`config.mk`:
```
export PLATFORM = asap7
export DESIGN_NAME = bti_fetch_buf_flat
export DESIGN_NICKNAME = d
export VERILOG_FILES = /design/src/rtl/bti_fetch_buf_if.sv /design/src/rtl/bti_fetch_buf.sv /design/src/flat_wrapper.sv
export SDC_FILE = /design/constraint.sdc
export NUM_CORES = 1
export LEC_CHECK = 0
export BUFFER_PORTS_ARGS = -buffer_cell BUFx2_ASAP7_75t_R
export CAP_MARGIN = 0
export CORE_MARGIN = 1.2
export CORE_UTILIZATION = 45
export CORNER = TC
export DETAILED_ROUTE_END_ITERATION = 8
export PLACE_DENSITY = 0.77
export SYNTH_ARGS = -nofsm -noshare
export SYNTH_HDL_FRONTEND = slang
export SYNTH_SLANG_ARGS = --single-unit
```
`constraint.sdc`:
```
# times in ps, capacitances in fF
create_clock -name clk -period 510 [get_ports clk]
set_input_delay 102 -clock clk [delete_from_list [all_inputs] [get_ports clk]]
set_output_delay 102 -clock clk [all_outputs]
set_load 1 [all_outputs]
```
`src/rtl/bti_fetch_buf_if.sv`:
```
// Handshake bundle between the fetch buffer, the core fetch stage and the instruction bus.
// The "master" modport is the fetch buffer itself, which masters the bus request channel.
interface bti_fetch_buf_if #(
  parameter int AW = 32,
  parameter int DW = 32
);
  logic          redir_vld;
  logic [AW-1:0] redir_pc;
  logic          ifu_vld;
  logic          ifu_rdy;
  logic [AW-1:0] ifu_pc;
  logic [DW-1:0] ifu_inst;
  logic          req_vld;
  logic          req_rdy;
  logic [AW-1:0] req_addr;
  logic          rsp_vld;
  logic [DW-1:0] rsp_data;

  modport master (
    input  redir_vld, redir_pc, ifu_rdy, req_rdy, rsp_vld, rsp_data,
    output ifu_vld, ifu_pc, ifu_inst, req_vld, req_addr
  );

  modport slave (
    output redir_vld, redir_pc, ifu_rdy, req_rdy, rsp_vld, rsp_data,
    input  ifu_vld, ifu_pc, ifu_inst, req_vld, req_addr
  );
endinterface

```
`src/rtl/bti_fetch_buf.sv`:
```
// Instruction prefetch buffer: issues sequential word fetches under a credit limit of DEPTH,
// queues returned words with their PC, and flushes/restarts on a core redirect.
module bti_fetch_buf #(
  parameter int            AW      = 32,
  parameter int            DW      = 32,
  parameter int            DEPTH   = 4,
  parameter logic [AW-1:0] BOOT_PC = '0
) (
  input  logic               clk,
  input  logic               rst,
  bti_fetch_buf_if.master    bus
);
  localparam int CW = $clog2(DEPTH + 1);
  localparam int OW = CW + 1;
  localparam int PW = $clog2(DEPTH);

  typedef struct packed {
    logic [AW-1:0] pc;
    logic [DW-1:0] inst;
  } entry_t;

  entry_t        mem [DEPTH];
  logic [PW-1:0] wr_ptr, rd_ptr;
  logic [CW-1:0] occ;
  logic [OW-1:0] outst, drop, outst_nxt;
  logic [AW-1:0] fetch_pc, rsp_pc, redir_tgt;
  logic [OW:0]   used;
  logic          run, accept, push, pop;

  // Dropped responses still count in outst, so it may exceed DEPTH after a redirect;
  // the extra bit plus the saturation guard keeps it from wrapping on a slow bus.
  assign used      = {1'b0, OW'(occ)} + {1'b0, outst} - {1'b0, drop};
  assign bus.req_vld  = run && !bus.redir_vld && (used < (OW+1)'(DEPTH)) && (outst != '1);
  assign bus.req_addr = fetch_pc;

  assign accept    = bus.req_vld && bus.req_rdy;
  assign push      = bus.rsp_vld && (drop == '0) && !bus.redir_vld;
  assign pop       = bus.ifu_vld && bus.ifu_rdy && !bus.redir_vld;
  assign outst_nxt = outst + OW'(accept) - OW'(bus.rsp_vld);
  assign redir_tgt = bus.redir_pc & ~AW'(3);

  assign bus.ifu_vld  = (occ != '0);
  assign bus.ifu_pc   = bus.ifu_vld ? mem[rd_ptr].pc   : '0;
  assign bus.ifu_inst = bus.ifu_vld ? mem[rd_ptr].inst : '0;

  always_ff @(posedge clk or posedge rst) begin
    if (rst) begin
      run      <= 1'b0;
      fetch_pc <= BOOT_PC;
      rsp_pc   <= BOOT_PC;
      outst    <= '0;
      drop     <= '0;
      occ      <= '0;
      wr_ptr   <= '0;
      rd_ptr   <= '0;
    end else begin
      run   <= 1'b1;
      outst <= outst_nxt;
      if (bus.redir_vld) begin
        // Everything still in flight, including earlier drops, is now stale.
        fetch_pc <= redir_tgt;
        rsp_pc   <= redir_tgt;
        drop     <= outst_nxt;
        occ      <= '0;
        wr_ptr   <= '0;
        rd_ptr   <= '0;
      end else begin
        if (accept) fetch_pc <= fetch_pc + AW'(4);
        if (bus.rsp_vld && (drop != '0)) drop <= drop - OW'(1);
        if (push) begin
          rsp_pc <= rsp_pc + AW'(4);
          wr_ptr <= wr_ptr + PW'(1);
        end
        if (pop) rd_ptr <= rd_ptr + PW'(1);
        occ <= occ + CW'(push) - CW'(pop);
      end
    end
  end

  // NOTE: queue storage has no reset; ifu_pc/ifu_inst are masked while occ is zero.
  always_ff @(posedge clk) begin
    if (push) mem[wr_ptr] <= '{pc: rsp_pc, inst: bus.rsp_data};
  end

  a_no_push_full: assert property (@(posedge clk) disable iff (rst)
    !(push && occ == CW'(DEPTH)));
endmodule
```
`src/flat_wrapper.sv`:
```
// flat-port wrapper written by rule: the top's interface ports become plain ports
module bti_fetch_buf_flat 
#(
  parameter int            AW      = 32,
  parameter int            DW      = 32,
  parameter int            DEPTH   = 4,
  parameter logic [AW-1:0] BOOT_PC = '0
)
  (clk, rst, bus_redir_vld, bus_redir_pc, bus_ifu_rdy, bus_req_rdy, bus_rsp_vld, bus_rsp_data, bus_ifu_vld, bus_ifu_pc, bus_ifu_inst, bus_req_vld, bus_req_addr);
  bti_fetch_buf_if #(.AW(AW), .DW(DW)) bus_i ();
  input  logic clk;
  input  logic rst;
  input wire logic [$bits(bus_i.redir_vld)-1:0] bus_redir_vld;
  input wire logic [$bits(bus_i.redir_pc)-1:0] bus_redir_pc;
  input wire logic [$bits(bus_i.ifu_rdy)-1:0] bus_ifu_rdy;
  input wire logic [$bits(bus_i.req_rdy)-1:0] bus_req_rdy;
  input wire logic [$bits(bus_i.rsp_vld)-1:0] bus_rsp_vld;
  input wire logic [$bits(bus_i.rsp_data)-1:0] bus_rsp_data;
  output wire logic [$bits(bus_i.ifu_vld)-1:0] bus_ifu_vld;
  output wire logic [$bits(bus_i.ifu_pc)-1:0] bus_ifu_pc;
  output wire logic [$bits(bus_i.ifu_inst)-1:0] bus_ifu_inst;
  output wire logic [$bits(bus_i.req_vld)-1:0] bus_req_vld;
  output wire logic [$bits(bus_i.req_addr)-1:0] bus_req_addr;
  assign bus_i.redir_vld = bus_redir_vld;
  assign bus_i.redir_pc = bus_redir_pc;
  assign bus_i.ifu_rdy = bus_ifu_rdy;
  assign bus_i.req_rdy = bus_req_rdy;
  assign bus_i.rsp_vld = bus_rsp_vld;
  assign bus_i.rsp_data = bus_rsp_data;
  assign bus_ifu_vld = bus_i.ifu_vld;
  assign bus_ifu_pc = bus_i.ifu_pc;
  assign bus_ifu_inst = bus_i.ifu_inst;
  assign bus_req_vld = bus_i.req_vld;
  assign bus_req_addr = bus_i.req_addr;
  bti_fetch_buf #(.AW(AW), .DW(DW), .DEPTH(DEPTH), .BOOT_PC(BOOT_PC)) u_core (.clk(clk), .rst(rst), .bus(bus_i));
endmodule
```
## Word level (Yosys, flattened, before mapping)

Memory sizes are Yosys's and may differ from the RTL's.
Cells that the tools add are included.

| word-level totals | value |
|---|---|
| flip-flop bits (word level) | 80 |
| RAM bits | 256 |
| bits of input ports | 70 |
| word-level logic and storage cells | 54 |
| memories | 1 |

Memories:

| name | words | bits a word | rd ports | clocked after Yosys merged registers in | wr ports | line | source |
|---|---|---|---|---|---|---|---|
| u_core.mem | 4 | 64 | 1 | 0 | 1 | bti_fetch_buf.sv:22 | `entry_t mem [DEPTH];` |

| cells by class | value |
|---|---|
| add/sub/neg operators | 11 |
| order comparisons | 1 |
| equality and inequality tests | 1 |
| muxes and demuxes | 15 |
| reduce and logical (&&, ||, !) cells | 17 |

Operators with widths:

| operator | number |
|---|---|
| two-way mux 32 bit | 6 |
| adder 32 x 3 -> 32 bit, second input constant | 2 |
| logical AND 1 bit | 9 |
| two-way mux 2 bit | 4 |
| two-way mux 4 bit | 2 |
| nonzero test 2 bit | 4 |
| adder 3 x 4 -> 5 bit | 1 |
| less-than comparator 5 x 3 -> 1 bit, second input constant | 1 |
| subtractor 5 x 4 -> 5 bit | 1 |
| adder 2 x 1 -> 2 bit, second input constant | 2 |
| adder 4 x 1 -> 4 bit | 1 |
| logical NOT 4 bit | 1 |
| inequality test 4 bit, second input constant | 1 |
| nonzero test 4 bit | 1 |
| subtractor 4 x 1 -> 4 bit | 1 |
| subtractor 4 x 1 -> 4 bit, second input constant | 1 |
| adder 3 x 1 -> 3 bit | 1 |
| two-way mux 3 bit | 1 |
| nonzero test 3 bit | 1 |
| subtractor 3 x 1 -> 3 bit | 1 |
| two-way mux 1 bit | 2 |
| logical NOT 1 bit | 1 |

## Longest topological paths before layout

Gate-level depths: netlist of the first run.

| depth | value |
|---|---|
| depth after elaboration | 9 |
| gate-level depth with buffers | 15 |
| depth with buffers taken out | 14 |

## Worst setup path before layout of the first run

No wires, ideal clock.

| timing path | value |
|---|---|
| path kind | reg-to-reg |
| start | reg u_core.outst[1] |
| end | reg u_core.drop[2] |
| arrival | 482.2 ps |
| setup slack | 8.7 ps |
| stages on the path, launching flop included | 14 |
| buffers on the path | 1 |
| path through | DFFASRHQNx1 FAx1 AO21x1 AO21x1 OA211x2 OAI21x1 INVx1 BUFx2 AND3x1 FAx1 XNOR2x2 XNOR2x2 AND2x2 AO21x1 |

| between the ends | value |
|---|---|
| longest elaborated chain between the ends | 9 |

Ends and longest elaborated chain:

| what | line | source |
|---|---|---|
| start: declaration | bti_fetch_buf.sv:25 | `logic [OW-1:0] outst, drop, outst_nxt;` |
| start signal: assignment | bti_fetch_buf.sv:58 | `outst <= outst_nxt;` |
| adder 3 x 4 -> 5 bit | bti_fetch_buf.sv:32 | `assign used = {1'b0, OW'(occ)} + {1'b0, outst} - {1'b0, drop};` |
| subtractor 5 x 4 -> 5 bit | bti_fetch_buf.sv:32 |  |
| less-than comparator 5 x 3 -> 1 bit | bti_fetch_buf.sv:33 | `assign bus.req_vld = run && !bus.redir_vld && (used < (OW+1)'(DEPTH)) && (outst != '1);` |
| logical AND 1 bit | bti_fetch_buf.sv:33 |  |
| logical AND 1 bit * | bti_fetch_buf.sv:33 |  |
| via bus_req_vld | flat_wrapper.sv:22 | `output wire logic [$bits(bus_i.req_vld)-1:0] bus_req_vld;` |
| logical AND 1 bit * | bti_fetch_buf.sv:36 | `assign accept = bus.req_vld && bus.req_rdy;` |
| adder 4 x 1 -> 4 bit * | bti_fetch_buf.sv:39 | `assign outst_nxt = outst + OW'(accept) - OW'(bus.rsp_vld);` |
| subtractor 4 x 1 -> 4 bit * | bti_fetch_buf.sv:39 |  |
| via u_core.outst_nxt[2] | bti_fetch_buf.sv:25 |  |
| two-way mux 4 bit * | bti_fetch_buf.sv:59 | `if (bus.redir_vld) begin` |
| end signal: assignment | bti_fetch_buf.sv:63 | `drop <= outst_nxt;` |
| end signal: assignment | bti_fetch_buf.sv:69 | `if (bus.rsp_vld && (drop != '0)) drop <= drop - OW'(1);` |
| end: declaration | bti_fetch_buf.sv:25 |  |

Mark *: on every way through the listed nets, which the timed path passes. The rest lies on a longest branch.
A chain may end at the register's enable or synchronous reset.

## Final worst setup path of the first run

| timing path | value |
|---|---|
| start | reg u_core.outst[2] |
| end | out bus_req_vld |

| between the ends | value |
|---|---|
| longest elaborated chain between the ends | 5 |

Ends and longest elaborated chain:

| what | line |
|---|---|
| adder 3 x 4 -> 5 bit | bti_fetch_buf.sv:32 |
| subtractor 5 x 4 -> 5 bit | bti_fetch_buf.sv:32 |
| less-than comparator 5 x 3 -> 1 bit | bti_fetch_buf.sv:33 |
| logical AND 1 bit | bti_fetch_buf.sv:33 |
| logical AND 1 bit * | bti_fetch_buf.sv:33 |
| end: declaration | flat_wrapper.sv:22 |

Every way passes the cells marked *; elsewhere a longest branch is shown, timed or not.

==> results.sh, run 1 <==
export IMPL_status="finished, final reports clean"
export IMPL_viasPerCell=7.39
export IMPL_cts_inserted_buffers=19
export IMPL_fp_dieArea_um2=633
export IMPL_seq_area_frac_synth_pct=43.4
export IMPL_synth_ff_type="DFFHQNx1"
export IMPL_numPortBuffers=161
export IMPL_combPwrFrac_pct=40.8
export IMPL_fin_hold_ws_ps=33.7
export IMPL_crit_type="flop to output pin"
export IMPL_dr_pass1_iters=4
export IMPL_grt_max_degree=165
export IMPL_vdd_ir_drop_max_mv=3.46
export IMPL_start_util_pct=45.9
export IMPL_final_util_pct=50.0
export IMPL_startpoint_type="flop"
export IMPL_drive_above_1_share_pct=38.3
export IMPL_max_stage_delay_ps=72
export IMPL_slew_headroom_pct=33.0
export IMPL_cp_cell_sequence="INVx1, FAx1, XOR2x2, XNOR2x2, OR3x1, AOI21x1, OAI21x1, INVx3, BUFx3"
export IMPL_synth_top_area_share_pct=31.0
export IMPL_synth_area_per_cell_um2=0.130
export IMPL_coreArea_um2=508
export IMPL_worstPathArrival_ps=393
export IMPL_grt_pass1_wl_um=7280
export IMPL_overflow=0
export IMPL_synth_cell_types=28
export IMPL_clockRootBuffer="BUFx8"
export IMPL_max_cap_viol_count=0
export IMPL_async_flop_share_pct=23.5
export IMPL_finalHoldViolCount=0
export IMPL_period_minus_slack_ps=495
export IMPL_h_tree_depth=1
export IMPL_p_per_area_mw_per_mm2=10700
export IMPL_clock_skew_final_ps=9.45
export IMPL_drtAntennaViolNets=0
export IMPL_io_pins=168
export IMPL_hold_path_class="primary input to flop"
export IMPL_syn_inst=1796
export IMPL_diodes=0
export IMPL_m3_length_um=2290
export IMPL_wl_m4_um=491
export IMPL_clock_sinks=324
export IMPL_drcViolationCount=0
export IMPL_p_int_uw=1860
export IMPL_drt_iter0_drc=432
export IMPL_clkTransAtPathRegs_ps=17
export IMPL_yosysTopAreaCell="DFFHQNx1"
export IMPL_rsz0062_at_grt="yes"
export IMPL_worst_pin_slew_ps=215
export IMPL_syn_cell_area_um2=233
export IMPL_area_growth_pct=8.99
export IMPL_cts_buffer_depth=3
export IMPL_grt_usage_pct=8.56
export IMPL_p_clk_share_pct=19.1
export IMPL_crit_required_ps=408
export IMPL_nNetsFinal=2023
export IMPL_cp_num_buf_inv=3
export IMPL_critical_path_top_delay_family="XOR/XNOR gates"
export IMPL_synthMostInstantiatedCell="NAND2x1"
export IMPL_cp_end_kind="output pin"
export IMPL_dpl_hpwl_um=3010
export IMPL_period_share_pct=97.1
export IMPL_vias=15700
export IMPL_swShare_pct=31.7
export IMPL_grt_pass1_vias=14500
export IMPL_fmax_mhz=2020
export IMPL_slowest_stage="DFFASRHQNx1"
export IMPL_ys_ff_latch=324
export IMPL_setup_viol_count_final=0
export IMPL_synth_top_cells_by_count="NAND2x1 (260), DFFHQNx1 (248), OA21x2 (190), INVx1 (183), BUFx2 (154)"
export IMPL_hold_buffers=0
export IMPL_ys_top_cells_by_area="DFFHQNx1 (31%), DFFASRHQNx1 (12%), NAND2x1 (9.8%)"
export IMPL_yosysWarnings=1
export IMPL_power_uw=2730
export IMPL_place_inst=2085
export IMPL_wl_per_cell_um=2.20
export IMPL_cts_tree="built"
export IMPL_rows=83
export IMPL_worstSkewPairLatency_ps=90
export IMPL_p_switching_uw=864
export IMPL_cp_max_fo=4
export IMPL_p_seq_share_pct=40.1
export IMPL_gp_congestion=0.549
export IMPL_routed_wl_um=4670
export IMPL_p_leak_uw=0.231
export IMPL_drt_m2_wl_um=1790
export IMPL_die_h_um=25.2
export IMPL_fp_dieW_um=25.2
export IMPL_slew_viol_final=0
export IMPL_fin_cells=2127
[flip-flops by register name, summed over array words and instances (netlist names)]
| register | cells |
|---|---|
| u_core.bus.req_addr | 30 |
| u_core.drop | 4 |
| u_core.mem | 248 |
| u_core.occ | 3 |
| u_core.outst | 4 |
| u_core.rd_ptr | 2 |
| u_core.rsp_pc | 30 |
| u_core.run | 1 |
| u_core.wr_ptr | 2 |
[worst register-to-register path, stage by stage, from the launching register on]
cell,delay [ps]
DFFASRHQNx1,71
FAx1,83
AO21x1,30
AO21x1,23
OA211x2,37
OAI21x1,22
INVx3,15
BUFx3,23
BUFx3,22
AND3x1,21
FAx1,24
XNOR2x2,41
XNOR2x2,29
AND2x2,20
AO21x1,17
[stage by stage]
step / setup WS (ps) / instance area [um^2] / setup TNS, ps
2_1_floorplan: 8.71 / 237 / 0
3_3_place_gp: 45.5 / 246 / 0
3_5_place_dp: 34.7 / 246 / 0
4_1_cts: 8.35 / 253 / 0
5_1_grt: -0.523 / 254 / -0.523
6_report: 14.7 / 254 / 0
[final timing paths]
kind | depth (start not counted) | start | slack, ps | endpoint
min reg2reg | 2 | u_core.mem[1][11] | 65 | u_core.mem[1][11]
max reg2reg | 14 | u_core.outst[1] | 16 | u_core.drop[2]
min | 2 | bus_redir_pc[2] | 34 | u_core.rsp_pc[2]
max | 9 | u_core.outst[2] | 15 | bus_req_vld
min in group asynchronous | 3 | rst | 40 | u_core.rsp_pc[27]
max in group asynchronous | 3 | rst | 406 | u_core.bus.req_addr[6]
[routing by layer]
metal | GRT usage [%] | vias up | share of wire (%)
M2 | 20.4 | 8570 | 38
M4 | 2.17 | 106 | 11
M5 | 1.26 | 0 | 2.1
M6 | 0 | 0 | 0
M7 | 0 | - | 0
M1 | - | 6116 | -
M3 | 17.7 | 917 | 49
[layout by cell type, fill, tap and decap left out, types with 2 or more instances in the layout]
| cell | synthesis | routed |
|---|---|---|
| DFFHQNx1 | 248 | 248 |
| OAI21x1 | 13 | 13 |
| OR5x1 | 8 | 8 |
| TIELOx1 | 1 | 4 |
| INVx3 | 0 | 3 |
| AO221x1 | 2 | 2 |
| BUFx6f | 0 | 7 |
| AO32x1 | 19 | 19 |
| AOI21x1 | 61 | 61 |
| BUFx16f | 0 | 17 |
| FAx1 | 4 | 4 |
| BUFx2 | 154 | 169 |
| NOR2x1 | 49 | 49 |
| XOR2x2 | 16 | 16 |
| INVx2 | 0 | 2 |
| OA21x2 | 190 | 190 |
| TIEHIx1 | 1 | 77 |
| XNOR2x2 | 27 | 27 |
| NAND2x1 | 260 | 256 |
| AO21x1 | 144 | 144 |
| OA211x2 | 128 | 128 |
| AND3x1 | 22 | 22 |
| BUFx3 | 4 | 42 |
| OR4x1 | 13 | 13 |
| OR2x2 | 17 | 17 |
| BUFx8 | 0 | 3 |
| AND4x1 | 8 | 8 |
| AND2x2 | 122 | 122 |
| INVx1 | 183 | 180 |
| DFFASRHQNx1 | 76 | 76 |
| NAND2x2 | 0 | 4 |
| OR3x1 | 24 | 24 |
[power by group through the flow]
stage / combinational (uW) / clock [uW] / sequential (uW)
after floorplan: 885 / 0 / 1100
after global placement: 1080 / 0 / 1110
after detailed placement: 1090 / 0 / 1120
after CTS: 1110 / 525 / 1090
after global routing: 1170 / 546 / 1100
final: 1110 / 521 / 1090
[kinds of logic (layout without fill, tap and decap cells)]
kind of cell | count (synthesis) | in the layout | synth area share, %
flops | 324 | 324 | 43.4
other cells | 2 | 81 | 0.0375
compound gates | 557 | 557 | 24.9
buf+inv | 341 | 427 | 8.40
simple gates | 525 | 525 | 20.0
fa+ha+maj | 4 | 4 | 0.350
xor+xnor | 43 | 43 | 2.96
[area by class of cell]
| cell class | instances | area (um^2) |
|---|---|---|
| clock inverters | 4 | 0.394 |
| multi-input cells | 1129 | 113 |
| clock buffers | 29 | 6.43 |
| inverters | 183 | 8.06 |
| fillers | 2460 | 254 |
| well taps | 166 | 4.84 |
| repair buffers | 211 | 17.1 |
| tie cells | 81 | 3.54 |
| flip-flops and latches | 324 | 101 |
[repair_timing]
item	CTS	global route
endpoints found under the setup margin	1	22
pin swaps	2	6
gates cloned	0	1
setup buffers	7	2
resized for setup	2	5
Power figures use the tool's default switching activity.
==> run 2, diff against run 1 <==
--- a/config.mk
+++ b/config.mk
@@ -11,7 +11,7 @@
 export CORE_UTILIZATION = 45
 export CORNER = TC
 export DETAILED_ROUTE_END_ITERATION = 8
-export PLACE_DENSITY = 0.77
+export PLACE_DENSITY = 0.75
 export SYNTH_ARGS = -nofsm -noshare
 export SYNTH_HDL_FRONTEND = slang
 export SYNTH_SLANG_ARGS = --single-unit
==> constraint.sdc (replaced) <==
# times in ps, capacitances in fF
create_clock -name clk -period 610 [get_ports clk]
set_input_delay 122 -clock clk [delete_from_list [all_inputs] [get_ports clk]]
set_output_delay 122 -clock clk [all_outputs]
set_load 1 [all_outputs]
==> run 2 against run 1 <==
  * Clock skew down 1.0 ps
  * Critical path depth decreased by 1
  * First-iteration DRC count decreased by 34%
  * Wire length increased by 0.47%
  * Count of clock-buffer cells in the layout down 3
  * Worst setup slack better by 7.6 ps
  * Combinational power down 21%
  * Critical path type unchanged
==> results.sh, run 2 (synthesized netlist as in run 1, its figures left out) <==
export IMPL_status="finished, final reports clean"
export IMPL_p_int_uw=1550
export IMPL_area_growth_pct=7.87
export IMPL_h_tree_depth=1
export IMPL_hold_buffers=0
export IMPL_final_common_cell="NAND2x1"
export IMPL_drive_above_1_share_pct=37.1
export IMPL_p_per_area_mw_per_mm2=9000
export IMPL_fin_ws_ps=22.3
export IMPL_grt_max_degree=173
export IMPL_max_cap_viol_count=0
export IMPL_diodes=0
export IMPL_cts_buffer_depth=3
export IMPL_place_inst=2065
export IMPL_regMostFlops="u_core.mem"
export IMPL_combPwrFrac_pct=38.9
export IMPL_gp_congestion=0.551
export IMPL_setup_viol_count_final=0
export IMPL_drcViolationCount=0
export IMPL_slew_viol_final=0
export IMPL_die_h_um=25.2
export IMPL_startpoint_type="flop"
export IMPL_coreArea_um2=508
export IMPL_clock_skew_final_ps=8.45
export IMPL_crit_required_ps=488
export IMPL_nNetsFinal=1994
export IMPL_grtUsagem4_pct=2.08
export IMPL_p_clk_share_pct=20.3
export IMPL_cp_end_kind="output pin"
export IMPL_grt_usage_pct=8.62
export IMPL_p_switching_uw=716
export IMPL_cts_inserted_buffers=19
export IMPL_worstPathArrival_ps=466
export IMPL_largest_register_ffs=248
export IMPL_routed_wl_um=4690
export IMPL_vias=15500
export IMPL_final_cell_mix="NAND2x1 (260), DFFHQNx1 (248), OA21x2 (190)"
export IMPL_rsz0062_at_grt="no"
export IMPL_clockRootBuffer="BUFx8"
export IMPL_tns_ps=0
export IMPL_worstSkewPairLatency_ps=89
export IMPL_power_uw=2260
export IMPL_viasPerCell=7.40
export IMPL_gr_usage_m3_pct=18.0
export IMPL_vdd_ir_drop_max_mv=5.43
export IMPL_swShare_pct=31.6
export IMPL_postCtsSetupBuffers=0
export IMPL_cp_max_fo=13
export IMPL_hold_path_class="primary input to flop"
export IMPL_cts_tree="built"
export IMPL_finalHoldViolCount=0
export IMPL_cts_resized=0
export IMPL_io_pins=168
export IMPL_start_util_pct=45.9
export IMPL_m2_usage_pct=20.3
export IMPL_grt_pass1_vias=14400
export IMPL_dr_pass1_iters=4
export IMPL_period_share_pct=96.3
export IMPL_numPortBuffers=161
export IMPL_dpl_hpwl_um=3020
export IMPL_fp_dieW_um=25.2
export IMPL_worst_pin_slew_ps=315
export IMPL_overflow=0
export IMPL_drt_iter0_drc=287
export IMPL_clkTransAtPathRegs_ps=17
export IMPL_crit_type="flop to output pin"
export IMPL_p_leak_uw=0.226
export IMPL_drtAntennaViolNets=0
export IMPL_grt_pass1_wl_um=7310
export IMPL_slew_headroom_pct=1.64
export IMPL_wl_per_cell_um=2.24
export IMPL_place_area_um2=244
export IMPL_fin_cells=2097
export IMPL_p_seq_share_pct=40.8
export IMPL_period_minus_slack_ps=588
export IMPL_clock_sinks=324
export IMPL_fmax_mhz=1700
export IMPL_fin_area_um2=251
export IMPL_fp_dieArea_um2=633
export IMPL_place_ws_ps=111
export IMPL_grt_busiest_layer="M2"
export IMPL_rows=83
## run 2: routing by layer
layer	routed length, um	vias to the layer above	part of all wire (%)
M7	0	-	0
M6	0	0	0
M5	102	0	2.2
M4	461	105	9.8
M2	1830	8539	39
M3	2300	825	49
M1	-	6056	-
## run 2: layout make-up
| class | count | area (um^2) |
|---|---|---|
| inverter | 183 | 8.03 |
| clock buffer | 26 | 6.75 |
| multi-input combinational | 1129 | 112 |
| timing repair buffer | 182 | 14.1 |
| fill | 2500 | 257 |
| sequential | 324 | 101 |
| tap | 166 | 4.84 |
| tie | 81 | 3.54 |
| clock inverter | 6 | 0.758 |
## run 2: worst max-delay path, stage by stage (launching register included)
cell and delay (ps):
DFFASRHQNx1 86, FAx1 86, OA21x2 27, AO21x1 27
OA211x2 40, OAI21x1 28, INVx1 18, BUFx3 33
BUFx2 27
## run 2: worst paths after layout
path	slack [ps]	start	endpoint	depth (start not counted)
min in group asynchronous	87	rst	u_core.rsp_pc[26]	2
worst max-delay path	22	u_core.outst[1]	bus_req_vld	8
max in group asynchronous	403	rst	u_core.rsp_pc[5]	3
worst min register to register	65	u_core.mem[1][13]	u_core.mem[1][13]	2
worst min-delay path	54	bus_redir_pc[10]	u_core.rsp_pc[10]	2
worst max register to register	109	u_core.outst[2]	u_core.bus.req_addr[9]	12
## run 2: power groups by stage
stage	registers [uW]	logic, uW	clock network (uW)
floorplan	916	740	0
detailed placement	944	882	0
global route	930	926	482
global placement	942	873	0
finish	924	880	460
CTS	925	886	465
## run 2: stage by stage
step	utilization (%)	hold WS, ps
2_1_floorplan	-	63.3
5_1_grt	49.5	49.1
4_1_cts	49.5	48.6
6_report	49.5	53.6
3_5_place_dp	48.0	64.5
3_3_place_gp	48.0	64.5
==> run 3, diff against run 2 <==
--- a/config.mk
+++ b/config.mk
@@ -7,10 +7,11 @@
 export LEC_CHECK = 0
 export BUFFER_PORTS_ARGS = -buffer_cell BUFx2_ASAP7_75t_R
 export CAP_MARGIN = 0
-export CORE_MARGIN = 1.2
+export CORE_MARGIN = 2
 export CORE_UTILIZATION = 45
 export CORNER = TC
 export DETAILED_ROUTE_END_ITERATION = 8
+export MAX_ROUTING_LAYER = M5
 export PLACE_DENSITY = 0.75
 export SYNTH_ARGS = -nofsm -noshare
 export SYNTH_HDL_FRONTEND = slang
==> run 3 against run 2 <==
  * Worst hold slack worse by 0.92 ps
  * Register-to-register slack hardly changed
  * Wire length is 0.55% higher
  * Final area hardly changed
  * Worst setup slack worse by 0.70 ps
  * Cell count hardly changed
  * Global-route usage is 1.5 points higher
  * Clock skew is 1.5 ps higher
  * Sequential power hardly changed
  * Clock power is 2% lower
  * Critical endpoint unchanged
==> results.sh, run 3 (synthesized netlist as in run 1, its figures left out) <==
export IMPL_status="finished, final reports clean"
export IMPL_tns_ps=0
export IMPL_final_cell_mix="NAND2x1 (260), DFFHQNx1 (248), OA21x2 (190)"
export IMPL_crit_required_ps=488
export IMPL_postCtsSetupBuffers=0
export IMPL_drt_iter0_drc=385
export IMPL_diodes=0
export IMPL_coreArea_um2=508
export IMPL_slew_headroom_pct=22.2
export IMPL_worstPathArrival_ps=466
export IMPL_dpl_hpwl_um=3070
export IMPL_clkTransAtPathRegs_ps=19
export IMPL_p_leak_uw=0.225
export IMPL_clockRootBuffer="BUFx8"
export IMPL_drtAntennaViolNets=0
export IMPL_wl_per_cell_um=2.25
export IMPL_viasPerCell=7.34
export IMPL_regMostFlops="u_core.mem"
export IMPL_finalHoldViolCount=0
export IMPL_cts_inserted_buffers=19
export IMPL_fp_dieArea_um2=716
export IMPL_max_stage_delay_ps=86
export IMPL_power_uw=2250
export IMPL_cts_buffer_depth=3
export IMPL_fillers=2499
export IMPL_hold_path_class="primary input to flop"
export IMPL_place_ws_ps=104
export IMPL_setup_viol_count_final=0
export IMPL_vdd_ir_drop_max_mv=3.34
export IMPL_crit_type="flop to output pin"
export IMPL_clock_sinks=324
export IMPL_drcViolationCount=0
export IMPL_cts_resized=0
export IMPL_grt_usage_pct=10.1
export IMPL_fin_hold_ws_ps=52.6
export IMPL_h_tree_depth=1
export IMPL_routed_wl_um=4720
export IMPL_grt_pass1_wl_um=7370
export IMPL_drt_m2_wl_um=1810
export IMPL_cp_end_kind="output pin"
export IMPL_p_per_area_mw_per_mm2=8970
export IMPL_period_minus_slack_ps=588
export IMPL_io_pins=168
export IMPL_vias=15400
export IMPL_dr_pass1_iters=4
export IMPL_cp_cell_sequence="FAx1, OA21x2, AO21x1, OA211x2, OAI21x1, INVx1, BUFx3, BUFx2"
export IMPL_wl_m4_um=512
export IMPL_rows=83
export IMPL_slew_viol_final=0
export IMPL_drive_above_1_share_pct=37.0
export IMPL_area_growth_pct=7.80
export IMPL_gp_congestion=0.612
export IMPL_fp_dieW_um=26.8
export IMPL_final_common_cell="NAND2x1"
export IMPL_cp_max_fo=13
export IMPL_m3_length_um=2270
export IMPL_startpoint_type="flop"
export IMPL_grt_max_degree=160
export IMPL_numPortBuffers=161
export IMPL_worst_pin_slew_ps=249
export IMPL_largest_register_ffs=248
export IMPL_period_share_pct=96.5
export IMPL_start_util_pct=45.9
export IMPL_grt_pass1_vias=14500
export IMPL_clock_skew_final_ps=9.98
export IMPL_worstSkewPairLatency_ps=90
export IMPL_overflow=0
export IMPL_final_util_pct=49.4
export IMPL_nNetsFinal=1992
export IMPL_max_cap_viol_count=0
export IMPL_cts_tree="built"
export IMPL_fmax_mhz=1700
export IMPL_rsz0062_at_grt="no"
export IMPL_slowest_stage="FAx1"
export IMPL_hold_buffers=0
export IMPL_fin_ws_ps=21.6
export IMPL_die_h_um=26.8
==> run 3: worst max-delay path: cells and delay by family, from the launching register on <==
kind            cells  cell delay [ps]
flops               1               86
buf+inv             3               77
fa+ha+maj           1               86
compound gates      4              125
==> run 3: layout make-up <==
cell class	instances	area [um^2]	share of cell area [%]
multi-input combinational	1129	112	44.7
sequential	324	101	40.2
timing repair buffer	180	13.9	5.52
inverter	183	8.03	3.20
clock buffer	24	6.39	2.54
tap	166	4.84	1.93
tie	81	3.54	1.41
clock inverter	8	1.18	0.470
==> run 3: final timing paths <==
check / start / endpoint / slack (ps) / cells after the start
setup / recovery: u_core.outst[1] / bus_req_vld / 22 / 8
hold / removal: bus_redir_pc[19] / u_core.rsp_pc[19] / 53 / 2
setup reg to reg: u_core.outst[2] / u_core.bus.req_addr[9] / 108 / 12
hold reg to reg: u_core.mem[1][14] / u_core.mem[1][14] / 65 / 2
max in group asynchronous: rst / u_core.rsp_pc[6] / 390 / 3
min in group asynchronous: rst / u_core.rsp_pc[28] / 79 / 2
==> run 3: stage by stage <==
stage / instance area, um^2 / instances
final: 251 / 2095
after global routing: 251 / 2095
after CTS: 251 / 2095
after detailed placement: 244 / 2063
after global placement: 244 / 2063
after floorplan: 237 / 1875
==> run 3: layer usage <==
metal / part of all wire (%) / track usage, %
M7: 0 / -
M6: 0 / -
M5: 2.6 / 1.42
M4: 11 / 2.50
M3: 48 / 16.1
M2: 38 / 17.8
==> run 3: power by group <==
| group | internal, uW | switching, uW | leakage, uW | total [uW] |
|---|---|---|---|---|
| combinational | 487 | 392 | 0.147 | 880 |
| clock | 227 | 223 | 0.0108 | 450 |
| sequential | 822 | 102 | 0.0672 | 924 |
